**config.mk**
```make
export PLATFORM = asap7
export DESIGN_NAME = regfile_wb_arbiter
export DESIGN_NICKNAME = d
export VERILOG_FILES = /design/src/rtl/regfile_wb_arbiter_pkg.sv /design/src/rtl/regfile_wb_arbiter_rr_arbiter.sv /design/src/rtl/regfile_wb_arbiter.sv
export SDC_FILE = /design/constraint.sdc
export NUM_CORES = 1
export LEC_CHECK = 0
export BUFFER_PORTS_ARGS = -buffer_cell BUFx2_ASAP7_75t_R
export CORE_ASPECT_RATIO = 2
export CORE_MARGIN = 2.5
export CORE_UTILIZATION = 48
export CORNER = BC
export DETAILED_ROUTE_END_ITERATION = 10
export PLACE_DENSITY = 0.87
export SKIP_CTS_REPAIR_TIMING = 1
export SYNTH_ARGS = -nofsm -noshare
export SYNTH_HDL_FRONTEND = slang
export SYNTH_SLANG_ARGS = --single-unit
```
**constraint.sdc**
```tcl
# times in ps, capacitances in fF
create_clock -name clk -period 240 [get_ports clk]
set_input_delay 12 -clock clk [delete_from_list [all_inputs] [get_ports clk]]
set_output_delay 12 -clock clk [all_outputs]
set_load 1 [all_outputs]
```
**src/rtl/regfile_wb_arbiter_pkg.sv**
```systemverilog
// Shared types and constants for the register-file writeback path.
// Latency: n/a (declarations only).
// Backpressure: n/a.
package regfile_wb_arbiter_pkg;

    localparam int XLEN       = 32;
    localparam int REG_ADDR_W = 5;
    localparam int NUM_REGS   = 32;

    // One writeback request as seen by the register file port.
    typedef struct packed {
        logic [REG_ADDR_W-1:0] rd;
        logic [XLEN-1:0]       data;
    } wb_req_t;

    // Round-robin successor: the slot after the winner gets first look next time.
    function automatic int rr_next(input int g, input int n);
        return (g + 1 >= n) ? 0 : g + 1;
    endfunction

endpackage

```
**src/rtl/regfile_wb_arbiter_rr_arbiter.sv**
```systemverilog
// Round-robin arbiter: one-hot grant to the first requester at or after ptr_i.
// Latency: combinational, zero cycles.
// Backpressure: en_i low suppresses every grant; requesters simply wait.
module regfile_wb_arbiter_rr_arbiter #(
    parameter int N     = 3,
    parameter int PTR_W = (N > 1) ? $clog2(N) : 1
) (
    input  logic [N-1:0]     req_i,
    input  logic [PTR_W-1:0] ptr_i,
    input  logic             en_i,
    output logic [N-1:0]     gnt_o
);

    logic found;
    int   idx;

    // Scan ptr, ptr+1, ... (mod N) and grant the first active request.
    always_comb begin
        gnt_o = '0;
        found = 1'b0;
        idx   = 0;
        for (int k = 0; k < N; k++) begin
            idx = (int'(ptr_i) + k) % N;
            if (en_i && !found && req_i[idx]) begin
                gnt_o[idx] = 1'b1;
                found      = 1'b1;
            end
        end
    end

endmodule

```
**src/rtl/regfile_wb_arbiter.sv**
```systemverilog
// Shares the register file write port among NUM_REQ writeback sources, round-robin.
// Latency: 1 cycle from accepted request to rf_we_o/rf_waddr_o/rf_wdata_o.
// Backpressure: valid/ready per requester; stall_i or reset withholds every ready.
module regfile_wb_arbiter #(
    parameter int NUM_REQ = 3,
    parameter int XLEN    = 32
) (
    input  logic                    clk,
    input  logic                    reset,
    input  logic                    stall_i,
    input  logic [NUM_REQ-1:0]      req_valid_i,
    input  logic [NUM_REQ*5-1:0]    req_rd_i,
    input  logic [NUM_REQ*XLEN-1:0] req_data_i,
    output logic [NUM_REQ-1:0]      req_ready_o,
    output logic                    rf_we_o,
    output logic [4:0]              rf_waddr_o,
    output logic [XLEN-1:0]         rf_wdata_o,
    output logic [31:0]             wb_pending_o
);
    import regfile_wb_arbiter_pkg::*;

    localparam int PTR_W = $clog2(NUM_REQ);

    logic [PTR_W-1:0]      rr_ptr_q, rr_ptr_d;
    logic                  rf_we_q, rf_we_d;
    logic [REG_ADDR_W-1:0] rf_waddr_q, rf_waddr_d;
    logic [XLEN-1:0]       rf_wdata_q, rf_wdata_d;
    logic [NUM_REQ-1:0]    gnt;
    logic [NUM_REGS-1:0]   pending;
    logic                  arb_en;

    // Grants are withheld while the pipeline freezes the port or during reset.
    assign arb_en = !stall_i && !reset;

    regfile_wb_arbiter_rr_arbiter #(
        .N     (NUM_REQ),
        .PTR_W (PTR_W)
    ) u_arb (
        .req_i (req_valid_i),
        .ptr_i (rr_ptr_q),
        .en_i  (arb_en),
        .gnt_o (gnt)
    );

    assign req_ready_o = gnt;

    // Next state: the winner's rd/data go to the port; x0 writes are consumed silently.
    always_comb begin
        rr_ptr_d   = rr_ptr_q;
        rf_we_d    = 1'b0;
        rf_waddr_d = rf_waddr_q;
        rf_wdata_d = rf_wdata_q;
        for (int i = 0; i < NUM_REQ; i++) begin
            if (gnt[i]) begin
                rr_ptr_d   = PTR_W'(rr_next(i, NUM_REQ));
                rf_we_d    = (req_rd_i[5*i +: 5] != '0);
                rf_waddr_d = req_rd_i[5*i +: 5];
                rf_wdata_d = req_data_i[XLEN*i +: XLEN];
            end
        end
    end

    // Pointer and output register; reset discards any write not yet presented.
    always_ff @(posedge clk) begin
        if (reset) begin
            rr_ptr_q   <= '0;
            rf_we_q    <= 1'b0;
            rf_waddr_q <= '0;
            rf_wdata_q <= '0;
        end else begin
            rr_ptr_q   <= rr_ptr_d;
            rf_we_q    <= rf_we_d;
            rf_waddr_q <= rf_waddr_d;
            rf_wdata_q <= rf_wdata_d;
        end
    end

    // Pending bitmap: every waiting destination plus the write on the port now; x0 never pends.
    always_comb begin
        pending = '0;
        for (int i = 0; i < NUM_REQ; i++) begin
            if (req_valid_i[i]) begin
                pending[req_rd_i[5*i +: 5]] = 1'b1;
            end
        end
        if (rf_we_q) begin
            pending[rf_waddr_q] = 1'b1;
        end
        pending[0] = 1'b0;
    end

    assign rf_we_o      = rf_we_q;
    assign rf_waddr_o   = rf_waddr_q;
    assign rf_wdata_o   = rf_wdata_q;
    assign wb_pending_o = pending;

endmodule

```
After elaboration in Yosys (flattened, before gate mapping)
Index checks and enable logic that the tools add are counted.
Word-level totals
  register bits after elaboration: 40
  input bits: 117
  output and inout port bits: 73
Operators by class
  $add $sub $neg: 2
  div/mod/pow operators: 3
  $lt $le $gt $ge: 14
  multiplexer cells: 43
  bitwise logic cells: 5
  reductions and logical operators: 24
Operators with widths (number)
  $mux W32: 7
  $ge A32 B1 Y1 const B: 3
  $lt A32 B4 Y1 const B: 3
  $or A32 B32 Y32: 3
  $mod A32 B3 Y32 const B: 2
  $mod A3 B3 Y32 const B: 1
  $lt A5 B6 Y1 const B: 4
  $demux W1 S5: 4
  $ge A5 B1 Y1 const B: 4
  $mux W1: 18
  $mux W5: 3
  $reduce_bool A5 Y1: 3
  $logic_and A1 B1 Y1: 13
  $mux W3: 3
  $bmux W1 S2: 3
  $demux W1 S2: 3
  $or A3 B3 Y3: 2
  $logic_not A1 Y1: 4
  $mux W2: 2
  $add A2 B1 Y3 const B: 1
  $add A2 B2 Y3 const B: 1
  $reduce_bool A3 Y1: 1
  $reduce_or A3 Y1: 1
  $reduce_bool A2 Y1: 1
  $reduce_or A2 Y1: 1

Longest topological paths before layout
Gate-level depths: netlist (run 1).
  word-level depth: 17
  depth in mapped cells: 8

Hierarchy
From an unflattened synthesis (run 1), not the netlist that was laid out.
Second synthesis, totals
  cells, all modules: 523
  area total of the unflattened synthesis: 56.148 um^2
Modules (own cells, without submodules)
  regfile_wb_arbiter: times used 1, cells each 508, area each 54.821 um^2, sequential area each 11.664 um^2
  regfile_wb_arbiter_rr_arbiter: times used 1, cells each 15, area each 1.327 um^2, sequential area each 0.000 um^2

Worst setup path after synthesis (run 1)
No wires, ideal clock.
  kind: reg2reg
  start point: register rr_ptr_q[1]
  end point: register rf_waddr_q[3], in the netlist rf_waddr_o[3]
  library setup time: 10.1 ps
  arrival: 178.9 ps
  slack: 51.1 ps
  cell stages (with the launch flop): 8
  clock period less this slack: 188.9 ps
  cell sequence: DFFHQNx1 > BUFx2 > OA211x2 > BUFx6f > BUFx6f > OA211x2 > AO21x1 > AO222x2
On the way
  longest elaborated chain between the ends: 16
RTL lines
  start, declared: line regfile_wb_arbiter.sv:24  | logic [PTR_W-1:0] rr_ptr_q, rr_ptr_d;
  start signal, assigned: line regfile_wb_arbiter.sv:71  | rr_ptr_q <= rr_ptr_d;
  branches (longest 13 deep; another with $mod A32 B3 Y32)
  $mux W3 (*): line regfile_wb_arbiter_rr_arbiter.sv:24  | if (en_i && !found && req_i[idx]) begin
  $mux W5 (2 in series): line regfile_wb_arbiter.sv:54  | if (gnt[i]) begin
  end signal, assigned: line regfile_wb_arbiter.sv:73  | rf_waddr_q <= rf_waddr_d;
  end, declared: line regfile_wb_arbiter.sv:26  | logic [REG_ADDR_W-1:0] rf_waddr_q, rf_waddr_d;
Every way passes the cells marked *. The select of a mux whose other input is x is not followed.
A chain may end at the register's enable or synchronous reset.

Final worst setup path (run 1)
  start point: register rr_ptr_q[1]
  end point: output req_ready_o[2]
On the way
  longest elaborated chain between the ends: 14
RTL lines
  branches (longest 13 deep; another with $mod A32 B3 Y32)
  $mux W3 (*): line regfile_wb_arbiter_rr_arbiter.sv:24
  end, declared: line regfile_wb_arbiter.sv:14  | output logic [NUM_REQ-1:0] req_ready_o,
Marks and branches as above.

==> results of run 1 <==
-- cells in the final DEF (no fill, tap or decap), types with 2 or more instances in the layout --
| cell type | count |
|---|---|
| AND2x2 | 2 |
| AND3x1 | 49 |
| AND4x2 | 2 |
| AO21x1 | 39 |
| AO221x1 | 31 |
| AO222x2 | 36 |
| AO22x1 | 32 |
| BUFx12 | 2 |
| BUFx2 | 275 |
| BUFx3 | 13 |
| BUFx4 | 5 |
| BUFx6f | 2 |
| DFFHQNx1 | 40 |
| INVx1 | 58 |
| NOR2x1 | 2 |
| OA211x2 | 39 |
| OAI21x1 | 3 |
| OR3x1 | 3 |
| OR5x1 | 3 |
-- how the worst max path moves through the flow --
stage / slack, ps / cells past startpoint / startpoint / endpoint
final: 5 / 6 / rr_ptr_q[1]$_SDFFE_PP0P_ / req_ready_o[2]
after CTS: 0.1 / 6 / rr_ptr_q[1]$_SDFFE_PP0P_ / req_ready_o[2]
after global routing: 1 / 6 / rr_ptr_q[1]$_SDFFE_PP0P_ / req_ready_o[2]
after detailed placement: 29 / 5 / rr_ptr_q[1]$_SDFFE_PP0P_ / rf_wdata_o[16]$_SDFFE_PP0P_
after floorplan: 51 / 7 / rr_ptr_q[1]$_SDFFE_PP0P_ / rf_waddr_o[3]$_SDFFE_PP0P_
after global placement: 33 / 4 / rr_ptr_q[0]$_SDFFE_PP0P_ / rf_wdata_o[2]$_SDFFE_PP0P_
-- per-layer routing --
metal	wire length, um	vias to the layer above	track usage (%)
M7	3	-	0
M5	226	3	7.39
M4	310	176	5.88
M3	1020	665	19.9
M6	0	3	0
M1	-	2070	-
M2	481	2910	12.9
-- sequential cells by signal, indices dropped and copies added (netlist names) --
name and cells:
rf_we_o 1, rr_ptr_q 2, rf_waddr_o 5, rf_wdata_o 32
-- per-stage QoR --
stage	cells	total power, uW	utilization (%)	setup slack, ps
3_5_place_dp	647	543	66.1	28.9
4_1_cts	655	739	67.3	0.123
2_1_floorplan	380	446	-	51.1
5_1_grt	746	796	74.4	1.07
3_3_place_gp	647	539	66.1	33.0
6_report	746	780	74.4	4.84
-- final cells by class --
type | instances | area (um^2) | share of cell area [%]
timing repair buffer | 290 | 21.5 | 30.9
tap | 100 | 2.92 | 4.20
inverter | 58 | 2.54 | 3.65
clock buffer | 8 | 1.09 | 1.57
sequential | 40 | 11.7 | 16.8
tie | 1 | 0.0437 | 0.0630
multi-input combinational | 249 | 29.7 | 42.8
-- kinds of logic after synthesis --
family / synth area share [%]
AOI/OAI and AO/OA: 50.6
buffers and inverters: 11.4
and+or+nand+nor: 12.6
DFF: 24.9
xor gates and xnor gates: 0.343
other: 0.0935
-- power breakdown --
group | switching [uW] | internal [uW] | leakage (uW)
clock | 87.9 | 116 | 0.000924
sequential | 9.65 | 283 | 0.00648
combinational | 131 | 153 | 0.0351
-- worst register-to-register path: cells and delay by family, from the launching register on --
kind,cells,stage delay [ps]
flip-flops,1,44
buffers and inverters,3,64
AO/OA/AOI/OAI,4,124
==> flow_metrics.tcl, run 1 <==
set metrics [dict create \
    status "finished, final reports clean" \
    cts.clk_slew.worst_paths_ps 18 \
    start_kind "flop" \
    synth_top_cell_by_area "DFFHQNx1" \
    fp.dieH_um 19.0 \
    fin_crit_sh_pct 98.0 \
    grt_max_degree 38 \
    drc 0 \
    synth_top_area_share_pct 24.9 \
    fill_cells 475 \
    fin_skew_ps 1.84 \
    p_leak_uw 0.0425 \
    die_area_um2 227 \
    drv_slew 0 \
    synth_ff_type "DFFHQNx1" \
    max_stage_delay_ps 44 \
    final_area_um2 69.5 \
    wire_per_inst_um 2.73 \
    rr_worst_depth 7 \
    ant_nets 0 \
    synth.most_common_cell "INVx1" \
    synth.distinct_cells 26 \
    drt_first_pass_iters 4 \
    start_util_pct 50.1 \
    syn_nets 497 \
    io_buffers 188 \
    rsz0062_at_grt "no" \
    finalHoldViolations 0 \
    cts_buffer_depth 2 \
    fin_crit_ps 235 \
    hold_ws_ps 0.649 \
    peakVddDrop_mv 4.08 \
    critPathTopFamily "buffers and inverters" \
    clock.fmax_ghz 4.25 \
    path_buf_inv 3 \
    dp_hpwl_mm 1.57 \
    post_dp_cell_area_um2 61.7 \
    crit_fanout 19 \
    synth_commonest_cells "INVx1, AND3x1, DFFHQNx1" \
    setup_viol 0 \
    arrival_ps 223 \
    end_kind "output pin" \
    cp_slowest_cell "DFFHQNx1" \
    fp.coreArea_um2 93.3 \
    vias 5827 \
    grt_pass1_wl_mm 2.72 \
    dieWidth_um 12.0 \
    hold_start "req_data_i[10]" \
    crit_chain "BUFx3 > XNOR2x2 > NAND2x1 > AND4x2 > BUFx6f > BUFx2" \
    routed_wl_mm 2.04 \
    gr-total-overflow 0 \
    crit_type "reg2out" \
    root_buffer "BUFx4" \
    ios 190 \
    post_drt_via_cell_ratio 7.81 \
    yosys_register_bits 40 \
    syn_area_um2 46.8 \
    r2r-end "rf_wdata_o[4]$_SDFFE_PP0P_" \
    gp_congestion 0.658 \
    rrSetupSlack_ps 9 \
    syn_area_per_cell_um2 0.123 \
    drive_above_1_share_pct 59.0 \
    relSlewSlack_pct 67.3 \
    grt_util_all_layers_pct 9.39 \
    clock-sinks 40 \
    worst_pin_slew_ps 105 \
    htreeDepth 2 \
    maxCapViolCount 0 \
    required_ps 228 \
    clk_latency_ps 42 \
    async_reset_ff_share_pct 0 \
    first_global_vias 4950 \
    drtIter0Drc 347 \
    crit-reg2reg-launch "rr_ptr_q[1]$_SDFFE_PP0P_" \
    synthCells 380 \
    rows 50 \
    synthTopCellsByArea "DFFHQNx1, AO222x2, OA211x2" \
    cellPowerDensity_nw_per_um2 11200 \
    yosys_warnings 1 \
    tns_ps 0 \
    final_nets 762 \
    cts_made_buffers 5 \
    holdPathStages 3 \
    hold_end "rf_wdata_o[10]$_SDFFE_PP0P_" \
    n_antenna_cell 0 \
    cts_tree "done" \
    area_delta_synth_final_pct 48.6 \
    hold_path.class "in2reg" \
    yosysSeqAreaShare_pct 24.9 \
]
Note: power is estimated with default switching activity, not from simulation.
==> run 2: changes to the inputs <==
- PLACE_DENSITY: 0.87 -> 0.83
==> flow_metrics.tcl, run 2 (synthesis results as in run 1) <==
set metrics [dict create \
    status "finished, final reports clean" \
    crit_fanout 38 \
    fp.dieH_um 19.0 \
    layout_common_cells "BUFx2, INVx1, AND3x1" \
    gr-total-overflow 0 \
    drive_above_1_share_pct 58.5 \
    fin_util_pct 73.7 \
    htreeDepth 2 \
    ios 190 \
    wire_per_inst_um 2.76 \
    start_util_pct 50.1 \
    end_kind "flop" \
    p_leak_uw 0.0418 \
    final_nets 756 \
    critPathTopFamily "compound AO/OA/AOI/OAI gates" \
    finalHoldViolations 0 \
    root_buffer "BUFx4" \
    arrival_ps 275 \
    drtIter0Drc 416 \
    routed_wl_mm 2.04 \
    area_delta_synth_final_pct 47.1 \
    clock-sinks 40 \
    hold_path.class "in2reg" \
    start_kind "flop" \
    cts_made_buffers 5 \
    drv_slew 0 \
    first_global_vias 4866 \
    final_cells 739 \
    max_stage_delay_ps 54 \
    largest_register_ffs 32 \
    crit_type "reg2reg" \
    cts_buffer_depth 2 \
    peakVddDrop_mv 2.98 \
    vias 5849 \
    n_antenna_cell 0 \
    drt_first_pass_iters 4 \
    cts.clk_slew.worst_paths_ps 17 \
    rows 50 \
    tns_ps 0 \
    dieWidth_um 12.0 \
    fill_cells 469 \
    fin_crit_sh_pct 97.5 \
    die_area_um2 227 \
    grt_pass1_wl_mm 2.71 \
    cp_slowest_cell "OA211x2" \
    clock.fmax_ghz 4.27 \
    fp.coreArea_um2 93.3 \
    drc 0 \
    io_buffers 188 \
    cts_tree "done" \
    crit_chain "OA211x2 > OAI21x1 > BUFx6f > AO21x1 > AO222x2 > BUFx2" \
    dpl.cell_count 645 \
    fin_skew_ps 2.45 \
    maxCapViolCount 0 \
    post-place-ws_ps 14.2 \
    fin_crit_ps 234 \
    grt_util_all_layers_pct 9.41 \
    grt_max_degree 39 \
    setup_ws_ps 5.92 \
    ant_nets 0 \
    clk_latency_ps 42 \
    post_drt_via_cell_ratio 7.91 \
    dp_hpwl_mm 1.56 \
    worst_pin_slew_ps 84.2 \
    relSlewSlack_pct 73.7 \
    path_buf_inv 2 \
    cellPowerDensity_nw_per_um2 10700 \
    gp_congestion 0.674 \
    setup_viol 0 \
    required_ps 281 \
    final_common_cell "BUFx2" \
]
[run 2: through the flow]
stage               power, uW  area [um^2]  hold slack (ps)
finish                    738         68.8            0.891
global route              754         68.8           -0.281
CTS                       702         62.4            -13.7
detailed placement        543         61.6             33.4
global placement          540         61.6             33.2
floorplan                 446         46.8             21.5
[run 2: routing by layer]
metal,track usage (%),vias to the layer above,wire length (um)
M2,13.5,2848,478
M6,0,0,0
M7,0,-,0
M4,5.41,199,334
M5,8.34,0,262
M1,-,2057,-
M3,19.1,745,966
[run 2: report_power, final]
group / switching, uW / internal [uW]
registers: 9.80 / 283
logic: 129 / 150
clock network: 83.1 / 83.4
[run 2: worst register-to-register path, stage by stage (launching register included)]
cell      delay [ps]
DFFHQNx1          43
OA211x2           54
OAI21x1           37
BUFx6f            30
AO21x1            26
AO222x2           30
BUFx2             14
[run 2: layout make-up]
type	instances	area, um^2	area share [%]
Timing Repair Buffer	284	21.1	30.6
Tap cell	100	2.92	4.24
Clock buffer	7	0.816	1.19
Tie cell	1	0.0437	0.0636
Inverter	58	2.54	3.69
Multi-Input combinational cell	249	29.7	43.2
Sequential cell	40	11.7	17.0
[run 2: path summary, 6_finish.rpt]
kind / endpoint / cells after the start / from / slack, ps
worst min register to register: rf_wdata_o[1]$_SDFFE_PP0P_ / 2 / rf_wdata_o[1]$_SDFFE_PP0P_ / 49
worst max register to register: rf_wdata_o[29]$_SDFFE_PP0P_ / 6 / rr_ptr_q[1]$_SDFFE_PP0P_ / 6
worst max-delay path: rf_wdata_o[29]$_SDFFE_PP0P_ / 6 / rr_ptr_q[1]$_SDFFE_PP0P_ / 6
worst min-delay path: rf_wdata_o[31]$_SDFFE_PP0P_ / 3 / req_data_i[95] / 0.9
==> run 3: changes to the inputs <==
- ABC_AREA: default -> 1
- CORE_UTILIZATION: 48 -> 52
- PLACE_DENSITY: 0.83 -> 0.84
==> flow_metrics.tcl, run 3 <==
set metrics [dict create \
    status "finished, violations left" \
    violations "hold timing, setup timing" \
    power_uw 1130 \
    start_util_pct 53.6 \
    drc 0 \
    cts_buffer_depth 2 \
    syn_area_per_cell_um2 0.110 \
    synth_top_cell_by_area "AOI21x1" \
    dieWidth_um 12.9 \
    critPathTopFamily "simple AND/OR/NAND/NOR gates" \
    hold_ws_ps -0.633 \
    rows 57 \
    m2Wirelength_um 653 \
    finalHoldViolations 1 \
    drive_above_1_share_pct 44.4 \
    post-place-ws_ps -15.5 \
    yosys_warnings 1 \
    io_buffers 188 \
    grt_pass1_wl_mm 3.28 \
    yosys_register_bits 40 \
    dp_hpwl_mm 1.93 \
    crit_fanout 4 \
    synth.most_common_cell "AOI21x1" \
    async_reset_ff_share_pct 0 \
    setup_ws_ps -31.1 \
    fp.coreArea_um2 120 \
    syn_nets 698 \
    grt_max_degree 39 \
    peakVddDrop_mv 6.66 \
    p_seq_share_pct 28.2 \
    end_kind "output pin" \
    area_delta_synth_final_pct 47.8 \
    post_drt_via_cell_ratio 7.50 \
    final_common_cell "BUFx2" \
    grt_util_all_layers_pct 9.71 \
    fill_cells 433 \
    p_comb_share_pct 52.5 \
    rsz0062_at_grt "yes" \
    die_area_um2 266 \
    largest_register_ffs 32 \
    htreeDepth 2 \
    ant_nets 0 \
    ios 190 \
    wire_per_inst_um 2.80 \
    crit_type "reg2out" \
    first_global_vias 6199 \
    fin_skew_ps 2.00 \
    required_ps 228 \
    arrival_ps 259 \
    cts.clk_slew.worst_paths_ps 20 \
    rrSetupSlack_ps -30 \
    ff_latch_area_um2 11.7 \
    maxCapViolCount 0 \
    fin_crit_sh_pct 113 \
    relSlewSlack_pct 42.4 \
    synth_ff_type "DFFHQNx1" \
    fin_crit_ps 271 \
    wl_m3_mm 1.41 \
    routed_wl_mm 2.79 \
    p_clk_share_pct 19.3 \
    n_antenna_cell 0 \
    yosysSeqAreaShare_pct 18.2 \
    cellPowerDensity_nw_per_um2 11900 \
    clock-sinks 40 \
    final_nets 998 \
    switchingPower_uw 447 \
    cts_made_buffers 5 \
    multi_input_area_um2 46.5 \
    crit_chain "INVx2 > NOR2x1 > NAND2x1 > NAND2x1 > NOR2x1 > BUFx3 > NAND2x2 > NOR3x2 > NOR2x2 > INVx2 > BUFx6f > BUFx6f" \
    worst_pin_slew_ps 184 \
    start_kind "flop" \
    cts_tree "done" \
    path_buf_inv 5 \
    synth.distinct_cells 28 \
    swShare_pct 39.7 \
    vias 7470 \
    gp_congestion 0.684 \
    gr-total-overflow 0 \
    fp.dieH_um 20.7 \
    drtIter0Drc 247 \
    layout_common_cells "BUFx2, AOI21x1, INVx1" \
    synthCells 581 \
    max_stage_delay_ps 50 \
    synth_commonest_cells "AOI21x1, INVx1, AND3x1" \
    syn_area_um2 64.1 \
    clk_latency_ps 44 \
    setup_viol 43 \
    clock.fmax_ghz 3.69 \
    root_buffer "BUFx4" \
    power.internal_uw 680 \
    dr_wl_m4_um 439 \
    cp_slowest_cell "DFFHQNx2" \
    drv_slew 0 \
    p_leak_uw 0.0641 \
    synth_top_area_share_pct 23.8 \
    drt_first_pass_iters 4 \
    synthTopCellsByArea "AOI21x1, DFFHQNx1, AO221x1" \
    hold_path.class "in2reg" \
]
-- run 3: changes by cell type in the layout (fill, tap and decap cells not counted), moves of 11 or more --
cell	previous run	this run
OAI21x1	3	25
OA211x2	39	0
INVx1	58	100
AO21x1	39	4
BUFx6f	3	25
NOR3x1	0	13
NAND2x1	1	31
AO22x1	32	21
BUFx3	8	30
AOI21x1	1	131
AO222x2	36	0
AND2x2	2	23
NOR2x1	2	34
-- run 3: worst paths after layout --
kind                               startpoint                          end  depth (start not counted)
hold / removal                   req_rd_i[11]   rf_waddr_o[1]$_SDFFE_PP0P_                          5
hold reg to reg   rf_wdata_o[25]$_SDFFE_PP0P_  rf_wdata_o[25]$_SDFFE_PP0P_                          3
setup / recovery     rr_ptr_q[1]$_SDFFE_PP0P_               req_ready_o[1]                         12
setup reg to reg     rr_ptr_q[0]$_SDFFE_PP0P_   rf_wdata_o[8]$_SDFFE_PP0P_                         12
-- run 3: kinds of logic after synthesis --
family | after synthesis | share of synthesized area (%)
AO/OA/AOI/OAI | 224 | 42.5
XOR/XNOR | 1 | 0.250
buffers and inverters | 142 | 11.9
flip-flops | 40 | 18.2
other | 1 | 0.0682
AND/OR/NAND/NOR | 173 | 27.1
-- run 3: layout make-up --
cell class | instances | area share (%)
clock inverters | 2 | 0.200
tie cells | 1 | 0.0461
clock buffers | 6 | 1.00
well taps | 114 | 3.51
multi-input cells | 398 | 49.0
repair buffers | 329 | 28.9
flip-flops and latches | 40 | 12.3
inverters | 106 | 4.98
-- run 3: worst min-delay path, cell delays in order --
cell and delay (ps):
BUFx2 14, INVx1 9, AOI21x1 7, AOI21x1 7
AOI21x1 7
-- run 3: per-layer routing --
layer | track usage [%] | vias to the layer above | part of all wire (%)
M3 | 21.5 | 908 | 51
M6 | 0 | 0 | 0
M4 | 6.08 | 240 | 16
M1 | - | 2590 | -
M2 | 14.2 | 3732 | 23
M7 | 0 | - | 0
M5 | 5.53 | 0 | 10
-- run 3: power groups by stage --
stage	Sequential [uW]	Combinational (uW)	Clock [uW]
6_report	318	592	218
4_1_cts	317	498	212
3_3_place_gp	327	490	0
5_1_grt	319	606	223
2_1_floorplan	326	338	0
3_5_place_dp	327	497	0
-- run 3: through the flow --
step	cells	area [um^2]	setup TNS [ps]	util (%)	hold slack (ps)
detailed placement	895	83.9	-507	70.1	37.8
floorplan	581	65.1	-788	-	24.3
finish	996	94.8	-1080	79.2	-0.633
global route	996	94.8	-1256	79.2	-0.198
global placement	895	83.9	-370	70.1	37.1
CTS	903	85.0	-745	71.0	-12.3
